==> src/rtl/serial_alu_pkg.sv <==
// Shared definitions for the bit-serial ALU sequencer: slice op codes, FSM state
// encoding and the bit-counter width helper.
package serial_alu_pkg;

    localparam logic [2:0] OP_AND  = 3'd7;
    localparam logic [2:0] OP_NOT  = 3'd6;
    localparam logic [2:0] OP_OR   = 3'd5;
    localparam logic [2:0] OP_XOR  = 3'd4;
    localparam logic [2:0] OP_ADD  = 3'd3;
    localparam logic [2:0] OP_SUB  = 3'd2;
    localparam logic [2:0] OP_RSV1 = 3'd1;
    localparam logic [2:0] OP_RSV0 = 3'd0;

    typedef logic [1:0] state_t;
    localparam state_t ST_IDLE = 2'd0;
    localparam state_t ST_RUN  = 2'd1;
    localparam state_t ST_DONE = 2'd2;

    function automatic int cnt_width(input int width);
        return $clog2(width);
    endfunction

endpackage

==> src/rtl/serial_alu_shreg.sv <==
// WIDTH-bit register with synchronous clear, parallel load and right shift with
// serial input at the MSB. Clear beats load, load beats shift.
module serial_alu_shreg #(
    parameter int WIDTH = 8
) (
    input  logic             clk,
    input  logic             i_clr,
    input  logic             i_load,
    input  logic [WIDTH-1:0] i_load_val,
    input  logic             i_shift,
    input  logic             i_sin,
    output logic [WIDTH-1:0] o_q
);

    logic [WIDTH-1:0] r_q;

    always_ff @(posedge clk) begin
        if (i_clr) begin
            r_q <= '0;
        end else if (i_load) begin
            r_q <= i_load_val;
        end else if (i_shift) begin
            r_q <= {i_sin, r_q[WIDTH-1:1]};
        end
    end

    assign o_q = r_q;

endmodule

==> src/rtl/serial_alu_seq.sv <==
// Bit-serial sequencer driving an external alu1 slice LSB-first.
// Optional flag outputs result_zero/result_ovf are built when SERIAL_ALU_FLAGS_EN is defined.
//
// state   | meaning
// IDLE    | waiting for a request, start_ready high
// RUN     | one operand bit per cycle through the slice
// DONE    | result held until result_ready
module serial_alu_seq
    import serial_alu_pkg::*;
#(
    parameter int WIDTH = 8
) (
    input  logic             clk,
    input  logic             rst,
    input  logic             start_valid,
    output logic             start_ready,
    input  logic [2:0]       op,
    input  logic [WIDTH-1:0] a_in,
    input  logic [WIDTH-1:0] b_in,
    input  logic             cin_in,
    output logic             slice_a,
    output logic             slice_b,
    output logic             slice_carry_in,
    output logic [2:0]       slice_select,
    input  logic             slice_out,
    input  logic             slice_carry_out,
    output logic             result_valid,
    input  logic             result_ready,
    output logic [WIDTH-1:0] result,
    output logic             result_carry
`ifdef SERIAL_ALU_FLAGS_EN
   ,output logic             result_zero,
    output logic             result_ovf
`endif
);

    localparam int CNT_W = cnt_width(WIDTH);
    localparam logic [CNT_W-1:0] CNT_LAST = CNT_W'(WIDTH - 1);

    state_t            r_state;
    logic [CNT_W-1:0]  r_cnt;
    logic [2:0]        r_op;
    logic              r_carry;

    logic              w_live;
    logic              w_idle;
    logic              w_run;
    logic              w_done;
    logic              w_accept;
    logic              w_last;
    logic              w_addsub;
    logic [WIDTH-1:0]  w_a_q;
    logic [WIDTH-1:0]  w_b_q;
    logic [WIDTH-1:0]  w_res_q;
    logic              w_unused;

    assign w_idle   = (r_state == ST_IDLE);
    assign w_run    = (r_state == ST_RUN);
    assign w_done   = (r_state == ST_DONE);
    assign w_accept = w_idle && start_valid;
    assign w_last   = w_run && (r_cnt == CNT_LAST);
    assign w_addsub = (r_op == OP_ADD) || (r_op == OP_SUB);
    // Outputs are forced quiet while rst is high so nothing leaks out of an aborted op.
    assign w_live   = ~rst;

    serial_alu_shreg #(.WIDTH(WIDTH)) u_a_sr (
        .clk        (clk),
        .i_clr      (rst),
        .i_load     (w_accept),
        .i_load_val (a_in),
        .i_shift    (w_run),
        .i_sin      (1'b0),
        .o_q        (w_a_q)
    );

    serial_alu_shreg #(.WIDTH(WIDTH)) u_b_sr (
        .clk        (clk),
        .i_clr      (rst),
        .i_load     (w_accept),
        .i_load_val (b_in),
        .i_shift    (w_run),
        .i_sin      (1'b0),
        .o_q        (w_b_q)
    );

    serial_alu_shreg #(.WIDTH(WIDTH)) u_res_sr (
        .clk        (clk),
        .i_clr      (rst),
        .i_load     (w_accept),
        .i_load_val ({WIDTH{1'b0}}),
        .i_shift    (w_run),
        .i_sin      (slice_out),
        .o_q        (w_res_q)
    );

    // Only the LSB of each operand register is ever presented to the slice.
    assign w_unused = ^{w_a_q[WIDTH-1:1], w_b_q[WIDTH-1:1]};

    always_ff @(posedge clk) begin
        if (rst) begin
            r_state <= ST_IDLE;
            r_cnt   <= '0;
            r_op    <= 3'd0;
            r_carry <= 1'b0;
        end else begin
            case (r_state)
                ST_IDLE: begin
                    if (start_valid) begin
                        r_op    <= op;
                        r_carry <= cin_in;
                        r_cnt   <= '0;
                        r_state <= ST_RUN;
                    end
                end
                ST_RUN: begin
                    r_carry <= slice_carry_out;
                    r_cnt   <= r_cnt + CNT_W'(1);
                    if (w_last) begin
                        r_state <= ST_DONE;
                    end
                end
                ST_DONE: begin
                    if (result_ready) begin
                        r_state <= ST_IDLE;
                    end
                end
                default: r_state <= ST_IDLE;
            endcase
        end
    end

    assign start_ready    = w_live && w_idle;
    assign slice_a        = w_live && w_run && w_a_q[0];
    assign slice_b        = w_live && w_run && w_b_q[0];
    assign slice_carry_in = w_live && w_run && r_carry;
    assign slice_select   = (w_live && w_run) ? r_op : 3'd0;
    assign result_valid   = w_live && w_done;
    assign result         = (w_live && w_done) ? w_res_q : {WIDTH{1'b0}};
    assign result_carry   = w_live && w_done && w_addsub && r_carry;

`ifdef SERIAL_ALU_FLAGS_EN
    // Carry into the MSB, captured while the last bit is in the slice.
    logic r_carry_msb;

    always_ff @(posedge clk) begin
        if (rst) begin
            r_carry_msb <= 1'b0;
        end else if (w_last) begin
            r_carry_msb <= r_carry;
        end
    end

    assign result_zero = w_live && w_done && (w_res_q == {WIDTH{1'b0}});
    assign result_ovf  = w_live && w_done && w_addsub && (r_carry_msb ^ r_carry);
`endif

endmodule

==> config.mk <==
export PLATFORM = ihp-sg13g2
export DESIGN_NAME = serial_alu_seq
export DESIGN_NICKNAME = d
export VERILOG_FILES = /design/src/rtl/serial_alu_pkg.sv /design/src/rtl/serial_alu_shreg.sv /design/src/rtl/serial_alu_seq.sv
export SDC_FILE = /design/constraint.sdc
export NUM_CORES = 1
export LEC_CHECK = 0
export ABC_AREA = 1
export BUFFER_PORTS_ARGS = -buffer_cell sg13g2_buf_2
export CAP_MARGIN = 20
export CORE_MARGIN = 30
export CORE_UTILIZATION = 30
export CTS_BUF_LIST = sg13g2_buf_4 sg13g2_buf_8
export DETAILED_ROUTE_END_ITERATION = 8
export HOLD_SLACK_MARGIN = 0.05
export SKIP_LAST_GASP = 1
export SYNTH_ARGS = -nofsm -noshare
export SYNTH_HDL_FRONTEND = slang
export SYNTH_SLANG_ARGS = --single-unit
==> constraint.sdc <==
create_clock -name clk -period 1.1 [get_ports clk]
set_input_delay 0.22 -clock clk [delete_from_list [all_inputs] [get_ports clk]]
set_output_delay 0.22 -clock clk [all_outputs]
set_load 0.05 [all_outputs]
==> results.txt, run 1 <==
The flow ran to the end, but the final reports show violations. The checks that failed: setup timing. The average wire per standard cell is 20.04 um. The endpoint class of the critical path is a primary output. The number of global-route vias before repair is 1627. The effective utilization at floorplan came out at 30.38%. Setup repair after global routing could not meet its margin everywhere. The worst hold path belongs to the class in2reg. The final weighted congestion in routability-driven placement came out at 0.4940. The first-pass GRT wire length came out at 10280 um.

The die is 162.8 um tall. The register-to-register setup slack is 0.07 ns. The number of cells on the worst hold path is 3. For this design, the sink count on the clock tree is 33.

For this design the top-level I/O count stands at 43. The leading cell type in the layout, fill and taps excluded is sg13g2_nand2_1. The worst clock skew on the final layout came out at 0.004846 ns. The first routing iteration left 63 violations.

The H-tree depth reported by CTS is 3. The sequential element share of the synthesized area came out at 51.00%. The repair_antennas step left the layout with diodes totalling 0. For this run, the number of Yosys warnings is 1.

Summed over all nets, the half-perimeter wirelength after detailed placement is 5049 um. TritonCTS built the clock tree. The leakage power came out at 398.5 nW. The total number of nets in the final design is 360. The setup TNS came out at -0.7916 ns. The critical path is of the reg2out type. IR analysis of the VDD net gives a maximum drop of 4.420 mV. Counting cells, the worst reg-to-reg path comes to 10.

The detailed-routed wire length on Metal3 came out at 2989 um. The data arrival time of the critical path is 1.01 ns. The number of well-tap cells placed is 0. The first-pass detailed-route iteration total came out at 4.

The mean area per synthesized cell came out at 13.96 um2. Along the worst path, the maximum fanout reaches 6. The number of buffer and inverter instances along the worst setup path is 4. Leaving out fill and tap cells, the most frequent cells in the layout are 73 x sg13g2_nand2_1, 36 x sg13g2_buf_2, 33 x sg13g2_tiehi. The worst hold-check slack came out at 0.1858 ns.

The number of buffers added on ports is 42. The final number of max-transition violations is 0. The worst slew slack as a fraction of its limit is 93.17%. The area growth from synthesis to final layout is 40.18%. The reg-to-reg critical path endpoint is u_b_sr.o_q[0]. The clock-pin transition on the worst setup and hold timing paths is 0.04 ns.

The number of antenna violations at the first check in global routing came out at 0. The tool flagged a number of max-cap violations equal to 0. The clock passes through at most 2 buffers. The number of cells produced by synthesis came out at 227. The worst register-to-register path begins at r_state[0].

The signal on the critical path passes through inv_4 -> buf_1 -> nor2_2 -> nand2_2 -> buf_1 -> nor2_2 -> buf_8. The via density per instance is 4.658. The share of cells above drive strength 1 is 28.91%. At the pin with the least slew margin, the transition time is 0.1712 ns. The floorplan step defined a core boundary enclosing 10430 um2. The smallest setup slack after layout is -0.1286 ns. The count of nets left with antenna violations once routing finished came out at 0. The worst setup path is launched from a flop. The latest clock arrival within the worst-skew pair is 0.22 ns. On the critical path, the stage with the largest delay is an instance of sg13g2_dfrbpq_2. The largest single stage delay on the critical path is 0.20 ns. The number of distinct library cell variants in the gate-level netlist after synthesis is 20.

The gate family responsible for the most delay along the worst path is buffers and inverters. The required time of the critical path is 0.88 ns. The Metal4 layer wire length in the routed design came out at 50 um. The final number of hold-violating endpoints is 0. The fraction of synthesized cell area in xor and xnor cells came out at 0%.

The routed layout has 1579 vias. The synthesized-area fraction occupied by and/or/nand/nor cells came out at 37.21%. The floorplan step set the die width to 162.8 um. After synthesis, the largest family of logic cells by area is simple AND/OR/NAND/NOR gates. The synthesized netlist devotes 6.409% of its cell area to compound gates. The largest net degree at the start of global routing is 9.

The area of the mapped netlist is 3170 um2. The overflow left after global routing came out at 0. The worst hold path terminates at u_res_sr.o_q[7]. In the finished design, the share of the clock period the worst path needs comes to 111.7%. In this run the most critical hold path is launched from slice_out. The max-fanout violation count came out at 0.

The minimum clock period after layout is 1.229 ns. Timing would allow up to 0.8139 GHz. The number of buffers created by CTS came out at 9. The overall routed net length came out at 6793 um. The residual DRC count came out at 0. In this run, synthesis produced a sequential element count of 33.

The CTS root buffer is sg13g2_buf_4. For this block, wires on Metal2 add up to 3754 um. The all-layer global routing usage is 3.538%.

Setup violations remaining at the end of the flow were counted as 16. After floorplanning, the core was divided into 27 placement rows. The floorplan step defined a die boundary enclosing 26500 um2. The power density over the cells came out at 649.7 nW/um2. The proportion of synthesized area in mux cells is 0%.
## sequential cells by signal, summed over array words and instances (netlist names)
register	count
u_res_sr.o_q	8
u_a_sr.o_q	8
r_state	2
u_b_sr.o_q	8
r_op	3
r_cnt	3
r_carry	1
## per-stage QoR
stage	instance area, um2	power, mW	instances	setup slack [ns]	util (%)
global placement	3881	2.200	310	0.02565	37.19
floorplan	3420	2.066	259	-0.08331	-
CTS	4324	2.886	331	-0.06936	41.44
finish	4443	2.887	339	-0.1286	42.58
global route	4443	3.023	339	-0.1942	42.58
detailed placement	3881	2.203	310	0.02255	37.19
## worst reg2reg max path, stage by stage, from the launching register on
cell	delay (ns)
sg13g2_dfrbpq_2	0.20
sg13g2_inv_4	0.03
sg13g2_buf_1	0.07
sg13g2_nor2_2	0.07
sg13g2_buf_1	0.12
sg13g2_buf_2	0.11
sg13g2_buf_2	0.11
sg13g2_nand2_1	0.06
sg13g2_nand2_1	0.06
sg13g2_nor2_1	0.04
sg13g2_nor2_1	0.05
## metal layers
| metal | GRT usage, % | part of all wire, % | up-vias |
|---|---|---|---|
| Metal2 | 8.708 | 55 | 658 |
| Metal3 | 5.765 | 44 | 6 |
| Metal1 | - | - | 915 |
| Metal4 | 0 | 0.74 | 0 |
| Metal5 | 0 | 0 | - |
## report_power, final
group | internal, mW | switching (mW) | total (mW)
logic | 0.201 | 0.282 | 0.483
clock network | 0.319 | 0.313 | 0.632
registers | 1.74 | 0.0286 | 1.77
total | 2.26 | 0.624 | 2.89
## worst max-delay path by stage
stage	startpoint	end	cells past startpoint
after floorplan	r_state[0]	slice_a	5
after global placement	rst	result[6]	6
after detailed placement	rst	result[7]	6
after CTS	r_state[0]	result_carry	5
after global routing	r_state[0]	slice_select[2]	7
final	r_state[0]	slice_select[2]	7
## layout make-up
class / count / area [um2]
clock buffers: 9 / 130.6
fillers: 663 / 5991
multi-input cells: 171 / 1452
repair buffers: 72 / 876.4
inverters: 14 / 87.09
flip-flops and latches: 33 / 1620
tie cells: 33 / 239.5
clock inverters: 7 / 38.10
## repair_timing
item                                    CTS  global route
setup buffers                             5            10
hold buffers                              0             0
endpoints found under the setup margin   17            38
pin swaps                                 2             3
gates resized for setup                  41            15
## cell families after synthesis
kind of cell,after synthesis
AO/OA/AOI/OAI,22
buffers and inverters,22
flip-flops,33
other,1
AND/OR/NAND/NOR,149
## cells in the mapped netlist, drive strengths merged
master	instances	area share, %
nor2b	24	6.9
o21ai	6	1.7
tiehi	1	0.23
nand2	82	20
a21oi	14	4.0
a22oi	2	0.68
nor2	36	8.4
nand2b	1	0.29
nand3	3	0.86
buf	8	2.6
nor3	2	0.80
inv	14	2.6
dfrbpq	33	51
nor4	1	0.34
(Power assumes the default switching activity.)
==> run 2: changes to the inputs <==
--- a/config.mk
+++ b/config.mk
@@ -9,7 +9,7 @@
 export BUFFER_PORTS_ARGS = -buffer_cell sg13g2_buf_2
 export CAP_MARGIN = 20
 export CORE_MARGIN = 30
-export CORE_UTILIZATION = 30
+export CORE_UTILIZATION = 35
 export CTS_BUF_LIST = sg13g2_buf_4 sg13g2_buf_8
 export DETAILED_ROUTE_END_ITERATION = 8
 export HOLD_SLACK_MARGIN = 0.05
==> results.txt, run 2 (synthesis results as in run 1) <==
The final instance count without filler cells came out at 341 (was 339). The switching power total is 0.6200 mW (was 0.6237 mW). The die outline area is 24080 um2 (was 26500 um2). The number of buffers added on ports is 42 (unchanged).

The path type of the worst min-delay path is in2reg (unchanged). The final number of hold-violating endpoints came to 0 (unchanged). The post-detailed-placement half-perimeter wirelength came out at 5009 um (was 5049 um).

The total of max-cap violations came out at 0 (unchanged). The leading cell type in the layout, fill and taps excluded is sg13g2_nand2_1 (unchanged). The remaining antenna violation count is 0 (unchanged). The total internal power came to 2.287 mW (was 2.263 mW). The detailed-routed wire length on Metal3 is 2836 um (was 2989 um). The all-layer global routing usage came to 3.764% (was 3.538%). The number of antenna repair diodes was 0 (unchanged). The setup-violating endpoint count in the final report was 11 (was 16). The data arrival time of the critical path came out at 0.96 ns (was 1.01 ns). The worst slew slack as a fraction of its limit came to 93.38% (was 93.17%). The final number of max-transition violations is 0 (unchanged). The transition time at the pin with the least slew margin is 0.1661 ns (was 0.1712 ns).

The first-pass GRT wire length is 9770 um (was 10280 um). The type of the worst setup path is reg2out (unchanged). The width of the die was 155.2 um (was 162.8 um). The number of antenna violations at the first check in global routing came to 0 (unchanged). The maximum fanout count along the critical path was 5 (was 6). The overflow left after global routing is 0 (unchanged).

The maximum resistive drop on vdd is 4.703 mV (was 4.420 mV). The most numerous cell type found on the critical path is sg13g2_nor2_2. The number of cells on the worst hold path is 3 (unchanged).

The total cell area at the placement stage is 3919 um2 (was 3881 um2). The number of placement rows is 25 (was 27). The final weighted congestion in routability-driven placement came out at 0.5187 (was 0.4940). The share of cells above drive strength 1 was 27.86% (was 28.91%). The H-tree depth reported by CTS was 3 (unchanged). The endpoint of the worst hold path is u_res_sr.o_q[7] (unchanged). The clock-pin transition on the worst setup and hold timing paths came to 0.04 ns (about the same).

The setup TNS came to -0.5396 ns (was -0.7916 ns). The endpoint class of the critical path is a primary output (unchanged). The number of buffer and inverter instances along the worst setup path is 4 (unchanged).

The residual DRC count is 0 (unchanged). The largest net degree at the start of global routing is 9 (unchanged). The overall routed net length came out at 6618 um (was 6793 um). The peak per-stage delay on the critical path is 0.20 ns (about the same).

The launch point of the worst reg-to-reg path is r_state[0] (unchanged). The smallest setup slack after layout is -0.07596 ns (was -0.1286 ns). The total chip power came out at 2.907 mW (was 2.887 mW). The maximum clock frequency is 0.8504 GHz (was 0.8139 GHz). The total number of nets in the final design came out at 362 (was 360). The number of well-tap cells placed came to 0 (unchanged). The floorplan core area is 8936 um2 (was 10430 um2). The number of global-route vias before repair came out at 1605 (was 1627).

The sequential group share of total power was 61.0% (was 61.4%). Violated checks: setup timing (unchanged). The post-route fraction of the period consumed by the critical path is 106.9% (was 111.7%). The worst clock skew on the final layout came to 0.003241 ns (was 0.004846 ns). The minimum clock period after layout came out at 1.176 ns (was 1.229 ns).

The register-to-register setup slack was 0.08 ns (was 0.07 ns). Unrepaired setup endpoints after global routing: true (unchanged). The CTS root buffer is sg13g2_buf_4 (unchanged).

Cells along the critical path: inv_4 -> buf_2 -> nor2_2 -> nand2_2 -> buf_1 -> nor2_2 -> buf_8 (was inv_4 -> buf_1 -> nor2_2 -> nand2_2 -> buf_1 -> nor2_2 -> buf_8). The relative contribution of combinational cells to total power came to 17.6% (was 16.7%). The TritonCTS clock tree is built (unchanged). The area of all placed cells without fillers was 4549 um2 (was 4443 um2).

The total routed wire length on the Metal2 layer came out at 3755 um (was 3754 um). The worst hold-check slack is 0.1802 ns (was 0.1858 ns). Commonest non-fill, non-tap cells in the layout: 74 x sg13g2_nand2_1, 33 x sg13g2_tiehi, 32 x sg13g2_buf_2 (was 73 x sg13g2_nand2_1, 36 x sg13g2_buf_2, 33 x sg13g2_tiehi). The proportion of power drawn by the clock network came out at 21.5% (was 21.9%).

The switching share of power is 21.33% (was 21.60%). The average wire per standard cell came out at 19.41 um (was 20.04 um). The cell count of the worst reg-to-reg path is 9 (was 10). The effective utilization at floorplan is 35.47% (was 30.38%). The DRC violation total after the first TritonRoute iteration is 45 (was 63). The die outline height is 155.2 um (was 162.8 um). The total number of vias came out at 1557 (was 1579). The required time of the critical path came out at 0.88 ns (about the same). The reg-to-reg critical path endpoint is u_res_sr.o_q[7] (was u_b_sr.o_q[0]). The Metal4 layer wire length in the routed design is 26 um (was 50 um). The clock sink count was 33 (unchanged).

The count of hold buffers inserted by post-cts repair came out at 0 (unchanged). The number of buffers created by CTS is 9 (unchanged). The gate family responsible for the most delay along the worst path is buffers and inverters (unchanged). The max-fanout violation count came to 0 (unchanged). The type of element launching the critical path is a flop (unchanged). The area growth from synthesis to final layout was 43.50% (was 40.18%).

The first-pass detailed-route iteration total is 4 (unchanged). The number of cells in the design after placement was 312 (was 310). The largest buffer count on any clock path is 2 (unchanged). The leakage power came out at 302.1 nW (was 398.5 nW). The startpoint of the tightest hold check path is slice_out (unchanged). The library cell contributing the largest single delay on the critical path is sg13g2_dfrbpq_2 (unchanged). Status: finished, violations left (unchanged). The power density over the cells is 639.1 nW/um2 (was 649.7 nW/um2). The via density per instance came out at 4.566 (was 4.658). The number of primary I/O pins is 43 (unchanged).

The latest clock arrival within the worst-skew pair is 0.22 ns (about the same).
run 2: layout make-up:
cell class / count / area (um2)
timing repair buffer: 74 / 974.3
clock inverter: 7 / 38.10
sequential: 33 / 1620
tie: 33 / 239.5
inverter: 14 / 97.98
fill: 534 / 4387
clock buffer: 9 / 130.6
multi-input combinational: 171 / 1448
run 2: worst max path at each step:
stage	from	to	cells after the start
final	r_state[0]	slice_a	7
after global placement	start_valid	u_a_sr.o_q[0]	8
after detailed placement	rst	result_carry	6
after CTS	r_state[0]	result_carry	5
after global routing	r_state[0]	slice_select[1]	7
after floorplan	r_state[0]	slice_a	5
run 2: timing repair:
action                                  in CTS  in global routing
pin swaps                                    4                  4
setup buffers                               10                  3
resized for setup                           44                 12
endpoints found under the setup margin      16                 24
endpoints found under the hold margin        0                  0
run 2: layer usage:
layer | up-vias | part of all wire, % | GRT usage, %
Metal5 | - | 0 | 0
Metal2 | 630 | 57 | 9.358
Metal1 | 921 | - | -
Metal3 | 6 | 43 | 6.045
Metal4 | 0 | 0.39 | 0
run 2: worst reg2reg max path, stage delays in order (launching register included):
cell and delay (ns):
sg13g2_dfrbpq_2 0.20, sg13g2_inv_4 0.03, sg13g2_buf_2 0.07, sg13g2_nor2_2 0.06, sg13g2_buf_1 0.11, sg13g2_buf_1 0.13
sg13g2_inv_2 0.05, sg13g2_buf_1 0.14, sg13g2_nand2_1 0.06, sg13g2_a21oi_1 0.06
run 2: power by group through the flow:
stage               sequential (mW)  clock (mW)  combinational [mW]
floorplan                      1.79           0               0.279
detailed placement             1.79           0               0.431
CTS                            1.77       0.653               0.478
finish                         1.77       0.624               0.511
global placement               1.79           0               0.428
global route                   1.77       0.699               0.566
run 2: through the flow:
step           utilization, %  setup slack, ns
2_1_floorplan               -         -0.08331
3_3_place_gp            43.86          0.04341
3_5_place_dp            43.86          0.01748
4_1_cts                 49.50          -0.1162
5_1_grt                 50.90          -0.1604
6_report                50.90         -0.07596
==> run 3: changes to the inputs <==
==> constraint.sdc (replaced) <==
create_clock -name clk -period 1.1 [get_ports clk]
set_input_delay 0.22 -clock clk [delete_from_list [all_inputs] [get_ports clk]]
set_output_delay 0.22 -clock clk [all_outputs]
set_load 0.005 [all_outputs]
==> results.txt, run 3 (synthesis results as in run 1) <==
The max-fanout violation count is 0 (unchanged). The number of well-tap cells placed is 0 (unchanged). The final number of hold-violating endpoints came to 0 (unchanged). Commonest non-fill, non-tap cells in the layout: 74 x sg13g2_nand2_1, 49 x sg13g2_buf_2, 33 x sg13g2_tiehi (was 74 x sg13g2_nand2_1, 33 x sg13g2_tiehi, 32 x sg13g2_buf_2).

The worst hold-check slack is 0.1780 ns (was 0.1802 ns). The post-detailed-placement half-perimeter wirelength came out at 5086 um (was 5009 um). The area growth from synthesis to final layout came out at 31.71% (was 43.50%). The remaining antenna violation count was 0 (unchanged). The effective utilization at floorplan was 35.47% (unchanged). The clock sink count is 33 (unchanged). The number of antenna repair diodes came out at 0 (unchanged). The TritonCTS clock tree is built (unchanged). The endpoint class of the critical path is a primary output (unchanged). The number of primary I/O pins was 43 (unchanged). The H-tree depth reported by CTS came out at 3 (unchanged). The floorplan core area came out at 8936 um2 (unchanged). The count of hold buffers inserted by post-cts repair came out at 0 (unchanged). The final weighted congestion in routability-driven placement came to 0.5175 (was 0.5187). The number of buffers added on ports is 42 (unchanged).

The number of placement rows came out at 25 (unchanged). The width of the die came out at 155.2 um (unchanged). The register-to-register setup slack came out at 0.08 ns (about the same).

The first-pass GRT wire length came out at 9864 um (was 9770 um). The post-route fraction of the period consumed by the critical path came out at 99.11% (was 106.9%). The share of cells above drive strength 1 came out at 25.89% (was 27.86%). The setup-violating endpoint count in the final report was 0 (was 11).

The clock-pin transition on the worst setup and hold timing paths came out at 0.04 ns (about the same). The die outline height is 155.2 um (unchanged). The overall routed net length is 6600 um (was 6618 um). The transition time at the pin with the least slew margin came out at 0.1866 ns (was 0.1661 ns). The number of buffers created by CTS came out at 9 (unchanged). The largest buffer count on any clock path came to 2 (unchanged). The final standard cell utilization of the core came to 46.72% (was 50.90%).

The largest net degree at the start of global routing is 9 (unchanged). The maximum resistive drop on vdd is 7.874 mV (was 4.703 mV). The total of max-cap violations came out at 0 (unchanged). The data arrival time of the critical path came out at 0.87 ns (was 0.96 ns). The all-layer global routing usage is 3.806% (was 3.764%). The total number of vias is 1545 (was 1557).

The total number of nets in the final design is 357 (was 362). The setup TNS came out at 0 ns (was -0.5396 ns). The path type of the worst min-delay path was in2reg (unchanged). The final number of max-transition violations came to 0 (unchanged). The die outline area was 24080 um2 (unchanged). The type of element launching the critical path was a flop (unchanged). Unrepaired setup endpoints after global routing: true (unchanged). The leakage power is 308.6 nW (was 302.1 nW). The power density over the cells was 679.4 nW/um2 (was 639.1 nW/um2). The minimum clock period after layout came out at 1.090 ns (was 1.176 ns). The required time of the critical path is 0.88 ns (about the same). The first-pass detailed-route iteration total is 4 (unchanged). The number of global-route vias before repair came to 1611 (was 1605). The via density per instance came out at 4.598 (was 4.566). The maximum fanout count along the critical path is 3 (was 5). The number of antenna violations at the first check in global routing came out at 0 (unchanged). The DRC violation total after the first TritonRoute iteration is 42 (was 45). The worst slew slack as a fraction of its limit was 92.56% (was 93.38%). The maximum clock frequency came out at 0.9172 GHz (was 0.8504 GHz). The average wire per standard cell came to 19.64 um (was 19.41 um). The worst clock skew on the final layout is 0.006077 ns (was 0.003241 ns).

The CTS root buffer is sg13g2_buf_4 (unchanged). The residual DRC count was 0 (unchanged). The leading cell type in the layout, fill and taps excluded is sg13g2_nand2_1 (unchanged). The overflow left after global routing is 0 (unchanged). The type of the worst setup path is reg2out (unchanged).

Status: finished, final reports clean (was finished, violations left). The latest clock arrival within the worst-skew pair is 0.23 ns (was 0.22 ns).
==> run 3: cell count changes in the layout (fill, tap and decap cells not counted), sizes merged <==
cell / before / now
buf: 83 / 78
==> run 3: routing by layer <==
| metal | share of wire [%] | global-route usage, % | routed length (um) | up-vias |
|---|---|---|---|---|
| Metal4 | 1.0 | 0 | 66 | 0 |
| Metal1 | - | - | - | 910 |
| Metal3 | 42 | 6.045 | 2746 | 16 |
| Metal2 | 57 | 9.547 | 3787 | 619 |
| Metal5 | 0 | 0 | 0 | - |
==> run 3: worst paths after layout <==
check,start,to,cells past startpoint
worst min-delay path,slice_out,u_res_sr.o_q[7],3
worst min register to register,r_cnt[1],r_cnt[1],2
worst max-delay path,r_state[0],result_carry,5
worst max register to register,r_state[0],u_a_sr.o_q[1],7
==> run 3: critical path: stages, from the launching register on <==
cell	delay (ns)
sg13g2_dfrbpq_2	0.20
sg13g2_inv_4	0.03
sg13g2_nand3_1	0.12
sg13g2_buf_1	0.11
sg13g2_nor4_2	0.08
sg13g2_buf_2	0.10
==> run 3: area by class of cell <==
class                           count  area [um2]
Sequential cell                    33        1620
Fill cell                         576        4761
Tie cell                           33       239.5
Multi-Input combinational cell    171        1422
Clock inverter                      7       38.10
Inverter                           14       87.09
Timing Repair Buffer               69       636.9
Clock buffer                        9       130.6
==> run 3: stage by stage <==
step                      setup WS, ns  total power [mW]  instance area, um2  cells
after global placement         0.08164             2.175                3861    311
after floorplan                 0.1861             2.041                3402    259
final                         0.009750             2.836                4175    336
after CTS                     -0.02960             2.824                4061    330
after global routing          -0.09940             2.970                4175    336
after detailed placement       0.05262             2.184                3861    311
==> run 3: repair_timing <==
action                     CTS  global route
gates resized for setup      4            12
setup buffers                3             7
pin swaps                    1             4
setup endpoints to repair   16            18
==> run 3: report_power, final <==
| part | switching (mW) | total, mW | internal [mW] |
|---|---|---|---|
| combinational | 0.253 | 0.433 | 0.180 |
| clock | 0.312 | 0.631 | 0.319 |
| sequential | 0.0293 | 1.77 | 1.74 |
